[config.mk]
export PLATFORM = ihp-sg13g2
export DESIGN_NAME = ps2_wb_fifo_flat
export DESIGN_NICKNAME = d
export VERILOG_FILES = /design/src/rtl/ps2_wb_fifo_if.sv /design/src/rtl/ps2_wb_fifo.sv /design/src/flat_wrapper.sv
export SDC_FILE = /design/constraint.sdc
export NUM_CORES = 1
export LEC_CHECK = 0
export BUFFER_PORTS_ARGS = -buffer_cell sg13g2_buf_2
export CAP_MARGIN = 20
export CORE_ASPECT_RATIO = 0.7
export CORE_MARGIN = 22
export CORE_UTILIZATION = 35
export CTS_BUF_LIST = sg13g2_buf_16
export CTS_CLUSTER_DIAMETER = 50
export DETAILED_ROUTE_END_ITERATION = 16
export SLEW_MARGIN = 30
export SYNTH_ARGS = -nofsm -noshare
export SYNTH_HDL_FRONTEND = slang
export SYNTH_SLANG_ARGS = --single-unit
[constraint.sdc]
create_clock -name io_read_clk -period 3.6 [get_ports io_read_clk]
set_input_delay 0.54 -clock io_read_clk [delete_from_list [all_inputs] [get_ports io_read_clk]]
set_output_delay 0.54 -clock io_read_clk [all_outputs]
set_load 0.01 [all_outputs]
[src/rtl/ps2_wb_fifo_if.sv]
// ps2_wb_fifo_if: Wishbone-style slave bus between the CPU I/O fabric and the PS/2 keyboard port.
interface ps2_wb_fifo_if;
    logic [31:0] dat_i;
    logic [31:0] adr_i;
    logic        we_i;
    logic        stb_i;
    logic [31:0] dat_o;
    logic        ack_o;
    modport master (output dat_i, adr_i, we_i, stb_i, input dat_o, ack_o);
    modport slave  (input dat_i, adr_i, we_i, stb_i, output dat_o, ack_o);
endinterface

[src/rtl/ps2_wb_fifo.sv]
// ps2_wb_fifo: PS/2 keyboard receiver feeding a scancode FIFO, with status/control registers and irq.
module ps2_wb_fifo #(
    parameter int DEPTH   = 16,
    parameter int TIMEOUT = 5000
) (
    input  logic                io_read_clk,
    input  logic                rst,
    ps2_wb_fifo_if.slave        bus,
    input  logic                PS2_clk,
    input  logic                PS2_Data,
    output logic                irq,
    output logic [7:0]          key,
    output logic [31:0]         key_d
);
    localparam int AW = $clog2(DEPTH);
    localparam int TW = $clog2(TIMEOUT + 1);

    typedef enum logic {IDLE, RECV} rx_state_e;

    rx_state_e     state_q;
    logic [2:0]    c_q;
    logic [1:0]    d_q;
    logic [3:0]    bit_q;
    logic [8:0]    sr_q;
    logic [TW-1:0] tmo_q;
    logic [7:0]    rx_q;
    logic          push_q, perr_q, ferr_q, fall;

    assign fall = c_q[2] & ~c_q[1];

    // Sync flops reset high so the idle bus does not look like a falling edge.
    always_ff @(posedge io_read_clk or posedge rst) begin
        if (rst) begin
            c_q     <= '1;
            d_q     <= '1;
            state_q <= IDLE;
            bit_q   <= '0;
            sr_q    <= '0;
            tmo_q   <= '0;
            rx_q    <= '0;
            push_q  <= 1'b0;
            perr_q  <= 1'b0;
            ferr_q  <= 1'b0;
        end else begin
            c_q    <= {c_q[1:0], PS2_clk};
            d_q    <= {d_q[0], PS2_Data};
            push_q <= 1'b0;
            perr_q <= 1'b0;
            ferr_q <= 1'b0;
            if (state_q == IDLE) begin
                tmo_q <= '0;
                if (fall && !d_q[1]) begin
                    state_q <= RECV;
                    bit_q   <= 4'd1;
                end
            end else if (fall) begin
                tmo_q <= '0;
                bit_q <= bit_q + 4'd1;
                if (bit_q == 4'd10) begin
                    state_q <= IDLE;
                    rx_q    <= sr_q[7:0];
                    if (!(^sr_q)) perr_q <= 1'b1;
                    else if (!d_q[1]) ferr_q <= 1'b1;
                    else push_q <= 1'b1;
                end else begin
                    sr_q <= {d_q[1], sr_q[8:1]};
                end
            end else if (tmo_q == TW'(TIMEOUT - 1)) begin
                state_q <= IDLE;
                ferr_q  <= 1'b1;
            end else begin
                tmo_q <= tmo_q + TW'(1);
            end
        end
    end

    logic [7:0]  mem_q [DEPTH];
    logic [AW-1:0] wptr_q, rptr_q;
    logic [AW:0] cnt_q, cnt_d;
    logic [31:0] dat_q, hist_q, rd_data;
    logic [7:0]  key_q;
    logic [2:0]  clr;
    logic [1:0]  sel;
    logic        ack_q, ovf_q, perr_st_q, ferr_st_q, irq_en_q, irq_en_d, irq_q;
    logic        txn, wr, pop, flush, push_ok, ovf_set, full, nonempty;
    logic        unused;

    assign unused = ^{bus.adr_i[31:4], bus.adr_i[1:0], bus.dat_i[31:5]};

    // A DATA pop only happens if the presented word carried a byte (bit 8).
    always_comb begin
        sel      = bus.adr_i[3:2];
        txn      = bus.stb_i & ack_q;
        wr       = txn & bus.we_i;
        full     = cnt_q == (AW+1)'(DEPTH);
        nonempty = |cnt_q;
        pop      = txn & ~bus.we_i & (sel == 2'd0) & dat_q[8];
        flush    = wr & (sel == 2'd2) & bus.dat_i[1];
        push_ok  = push_q & ~flush & (~full | pop);
        ovf_set  = push_q & ~flush & full & ~pop;
        clr      = (wr && sel == 2'd1) ? bus.dat_i[4:2] : 3'b000;
        irq_en_d = (wr && sel == 2'd2) ? bus.dat_i[0] : irq_en_q;
        cnt_d    = flush ? '0 : cnt_q + (AW+1)'(push_ok) - (AW+1)'(pop);
        rd_data  = sel == 2'd0 ? (nonempty ? {23'b0, 1'b1, mem_q[rptr_q]} : 32'h0000_00AA) :
                   sel == 2'd1 ? {16'b0, 8'(cnt_q), 3'b0, ferr_st_q, perr_st_q, ovf_q, full, nonempty} :
                   sel == 2'd2 ? {31'b0, irq_en_q} : hist_q;
    end

    always_ff @(posedge io_read_clk or posedge rst) begin
        if (rst) begin
            ack_q     <= 1'b0;
            dat_q     <= '0;
            ovf_q     <= 1'b0;
            perr_st_q <= 1'b0;
            ferr_st_q <= 1'b0;
            irq_en_q  <= 1'b0;
            irq_q     <= 1'b0;
            cnt_q     <= '0;
            wptr_q    <= '0;
            rptr_q    <= '0;
            key_q     <= '0;
            hist_q    <= '0;
        end else begin
            ack_q     <= bus.stb_i & ~ack_q;
            if (bus.stb_i && !ack_q) dat_q <= rd_data;
            ovf_q     <= (ovf_q & ~clr[0]) | ovf_set;
            perr_st_q <= (perr_st_q & ~clr[1]) | perr_q;
            ferr_st_q <= (ferr_st_q & ~clr[2]) | ferr_q;
            irq_en_q  <= irq_en_d;
            cnt_q     <= cnt_d;
            irq_q     <= irq_en_d & (|cnt_d);
            wptr_q    <= flush ? '0 : wptr_q + AW'(push_ok);
            rptr_q    <= flush ? '0 : rptr_q + AW'(pop);
            if (pop) begin
                key_q  <= mem_q[rptr_q];
                hist_q <= {hist_q[23:0], mem_q[rptr_q]};
            end
        end
    end

    always_ff @(posedge io_read_clk) begin
        if (push_ok) mem_q[wptr_q] <= rx_q;
    end

    assign bus.dat_o = dat_q;
    assign bus.ack_o = ack_q;
    assign irq       = irq_q;
    assign key       = key_q;
    assign key_d     = hist_q;
endmodule

[src/flat_wrapper.sv]
// flat-port wrapper written by rule: the top's interface ports become plain ports
module ps2_wb_fifo_flat 
#(
    parameter int DEPTH   = 16,
    parameter int TIMEOUT = 5000
)
  (io_read_clk, rst, PS2_clk, PS2_Data, irq, key, key_d, bus_dat_i, bus_adr_i, bus_we_i, bus_stb_i, bus_dat_o, bus_ack_o);
  ps2_wb_fifo_if bus_i ();
  input  logic io_read_clk;
  input  logic rst;
  input  logic PS2_clk;
  input  logic PS2_Data;
  output logic irq;
  output logic [7:0] key;
  output logic [31:0] key_d;
  input wire logic [$bits(bus_i.dat_i)-1:0] bus_dat_i;
  input wire logic [$bits(bus_i.adr_i)-1:0] bus_adr_i;
  input wire logic [$bits(bus_i.we_i)-1:0] bus_we_i;
  input wire logic [$bits(bus_i.stb_i)-1:0] bus_stb_i;
  output wire logic [$bits(bus_i.dat_o)-1:0] bus_dat_o;
  output wire logic [$bits(bus_i.ack_o)-1:0] bus_ack_o;
  assign bus_i.dat_i = bus_dat_i;
  assign bus_i.adr_i = bus_adr_i;
  assign bus_i.we_i = bus_we_i;
  assign bus_i.stb_i = bus_stb_i;
  assign bus_dat_o = bus_i.dat_o;
  assign bus_ack_o = bus_i.ack_o;
  ps2_wb_fifo #(.DEPTH(DEPTH), .TIMEOUT(TIMEOUT)) u_core (.io_read_clk(io_read_clk), .rst(rst), .bus(bus_i), .PS2_clk(PS2_clk), .PS2_Data(PS2_Data), .irq(irq), .key(key), .key_d(key_d));
endmodule
==> impl_metrics.json <==
{
  "start_util_pct": 35.7,
  "io_buffers": 86,
  "slew_violations": 0,
  "crit_fanout": 8,
  "relSlewSlack_pct": 72.6,
  "synth.distinct_cells": 33,
  "grt_usage_pct": 5.52,
  "die_x_um": 336,
  "outcome": "completed",
  "cts_resized": 0,
  "ys_warn_count": 1,
  "dpl.hpwl_um": 26300,
  "path_cells": "buf_2, buf_1, or2_1, nor3_2, nor2_2, nor4_2, nand3_1, mux2_1",
  "synth_comb_area_leader": "multiplexers",
  "post-cts-setup-buffers": 0,
  "grt_max_degree": 9,
  "core.rowCount": 53,
  "fp.coreArea_mm2": 0.0584,
  "pin_count": 144,
  "drv_fanout": 0,
  "wl_um": 35300,
  "tns_ps": 0,
  "synth_compound_area_share_pct": 3.96,
  "drive_above_1_share_pct": 13.3,
  "powerDensity_mw_per_mm2": 320,
  "syn_area_mm2": 0.0208,
  "critPathMaxStageDelay_ps": 620,
  "cts_inserted_buffers": 42,
  "p_leak_nw": 2290,
  "combPwrFrac_pct": 8.9,
  "fin_hold_ws_ps": 194,
  "crit_arrival_ps": 2390,
  "critPathRequiredTime_ps": 3740,
  "cts.clk_slew.worst_paths_ps": 20,
  "p_clk_share_pct": 36.9,
  "syn_avg_cell_area_um2": 24.2,
  "fp.dieH_um": 248,
  "tritoncts": "built",
  "synthSimpleGateAreaFrac_pct": 6.82,
  "grt_pass1_vias": 7658,
  "hold_viol": 0,
  "crit_path_top_delay_cell": "nand3_1",
  "dr.pass1.iters": 4,
  "synth_cells": 863,
  "synthMuxAreaShare_pct": 23.0,
  "num_antenna_cells": 0,
  "maxCapViolations": 0,
  "grt_pass1_wl_um": 54600,
  "hold_path_class": "reg -> reg",
  "ctsHoldBuffers": 0,
  "setup_violations": 0,
  "viasPerCell": 6.16,
  "tightest_slew_ps": 687,
  "path_class": "in -> reg",
  "tap_cells": 0,
  "start_kind": "input port",
  "route.detailed.drc": 0,
  "p_total_w": 0.00786,
  "clock-sinks": 254,
  "p_seq_share_pct": 54.2,
  "via_count": 6906,
  "p_int_w": 0.00642,
  "post_drt_wl_per_cell_um": 31.5,
  "drt.antenna.violating_nets": 0,
  "place_congestion": 0.515,
  "antenna_found_initial": 0,
  "htreeDepth": 3,
  "insertion_delay_ps": 260,
  "rsz0062_at_grt": "false",
  "gr-total-overflow": 0,
  "fin_skew_ps": 5.16,
  "nFillCells": 3321,
  "root_buffer": "buf_16",
  "ys_seq_elements": 254,
  "fin_nets": 1183,
  "syn2layout_area_growth_pct": 18.0,
  "clockBufferDepth": 3,
  "yosys.area_share.xor_xnor_pct": 1.88,
  "period_share_pct": 62.5,
  "die-area_mm2": 0.0833,
  "netSwitchingFraction_pct": 18.3,
  "p_sw_w": 0.00144,
  "synth-seq-area-share_pct": 59.7,
  "fin_crit_ps": 2250,
  "fmax_mhz": 444,
  "drt_iter0_drc": 251,
  "ir_drop_v": 0.00278,
  "crit_path_end_kind": "flop"
}
==> cell type report <==
| type | instances | area [um2] | area share [%] |
|---|---|---|---|
| Sequential cell | 254 | 12400 | 50.6 |
| Multi-Input combinational cell | 489 | 7430 | 30.2 |
| Clock buffer | 49 | 2220 | 9.04 |
| Timing Repair Buffer | 160 | 1320 | 5.37 |
| Tie cell | 128 | 929 | 3.78 |
| Inverter | 38 | 209 | 0.848 |
| Clock inverter | 4 | 36.3 | 0.148 |
==> cell usage after synthesis <==
master	instances	area [um2]
nor2_1	40	290
buf_4	12	174
nor4_2	5	109
nand3_1	14	127
a221oi_1	2	29.0
nor4_1	5	54.4
o21ai_1	23	209
inv_1	37	201
nand2_1	44	319
a21oi_1	17	154
and2_1	14	127
buf_2	10	90.7
buf_1	55	399
or3_1	1	12.7
nor2_2	1	10.9
mux2_1	180	3270
a22oi_1	33	358
nand4_1	4	43.5
dfrbpq_1	254	12400
mux4_1	40	1520
and4_1	2	29.0
nand2b_1	6	54.4
a21o_1	6	76.2
nor2b_1	6	54.4
buf_8	4	94.3
and3_1	3	38.1
nor3_1	13	118
or2_1	2	18.1
tiehi	1	7.26
nor3_2	1	16.3
xor2_1	11	160
xnor2_1	16	232
inv_2	1	7.26
==> routing by layer <==
metal / routed length (um) / part of all wire [%] / track usage, %
Metal4: 167 / 0.47 / 0
Metal5: 0 / 0 / 0
Metal3: 18300 / 52 / 10.5
Metal2: 16900 / 48 / 11.6
==> cell usage in the layout, fill, tap and decap left out, types with 2 or more instances in the layout <==
master	n
nor2b_1	6
buf_16	49
inv_4	2
xnor2_1	16
inv_2	3
mux2_1	180
buf_2	88
nor4_2	5
nor2_1	40
inv_1	37
a221oi_1	2
and2_1	14
buf_1	72
xor2_1	11
nor3_1	13
nor4_1	5
a22oi_1	33
and4_1	2
o21ai_1	23
nand2b_1	6
nand4_1	4
a21o_1	6
nand2_1	44
mux4_1	40
a21oi_1	17
tiehi	128
dfrbpq_1	254
and3_1	3
or2_1	2
nand3_1	14
==> metrics by stage <==
stage / area (um2) / util (%) / setup WS [ps] / std cells
floorplan: 21800 / - / 697 / 990
global placement: 22300 / 38.3 / 1080 / 1069
detailed placement: 22300 / 38.3 / 1060 / 1069
CTS: 24600 / 42.1 / 1370 / 1122
global route: 24600 / 42.1 / 1200 / 1122
finish: 24600 / 42.1 / 1350 / 1122
==> power groups by stage <==
stage	combinational (W)	clock, W	sequential [W]
after detailed placement	0.000707	0	0.00429
after global routing	0.000783	0.00302	0.00429
after global placement	0.000696	0	0.00429
after floorplan	0.000586	0	0.00422
after CTS	0.000710	0.00292	0.00426
final	0.000702	0.00290	0.00426
==> final timing paths <==
path	depth (start not counted)	to	startpoint	slack (ps)
max in group asynchronous	6	u_core.bus.dat_o[21]$_DFFE_PP0P_	rst	2040
min	0	u_core.d_q[1]$_DFF_PP1_	u_core.d_q[0]$_DFF_PP1_	190
min in group asynchronous	2	u_core.bus.dat_o[4]$_DFFE_PP0P_	rst	630
max reg2reg	6	u_core.mem_q[14][1]$_DFFE_PP_	u_core.bus.dat_o[8]$_DFFE_PP0P_	1640
max	8	u_core.mem_q[14][1]$_DFFE_PP_	bus_adr_i[2]	1350
min reg2reg	0	u_core.d_q[1]$_DFF_PP1_	u_core.d_q[0]$_DFF_PP1_	190
==> worst max-delay path: cells and delay by family <==
family	cells	cell delay, ps
buffers and inverters	2	190
AND/OR/NAND/NOR	5	1400
multiplexers	1	260
==> state kept, by name (all words and copies together) (netlist names), 2 cells and up <==
name              count
u_core.c_q            3
u_core.tmo_q         13
u_core.sr_q           9
u_core.mem_q        128
u_core.cnt_q          5
u_core.bit_q          4
u_core.wptr_q         4
u_core.key_d         25
u_core.d_q            2
u_core.rx_q           8
u_core.rptr_q         4
u_core.key            7
u_core.bus.dat_o     32
==> logic make-up after synthesis <==
family / Yosys count
buffers and inverters: 119
other: 1
muxes: 220
and+or+nand+nor: 161
DFF: 254
xor gates and xnor gates: 27
AOI/OAI and AO/OA: 81
Note: power is estimated with default switching activity, not from simulation.
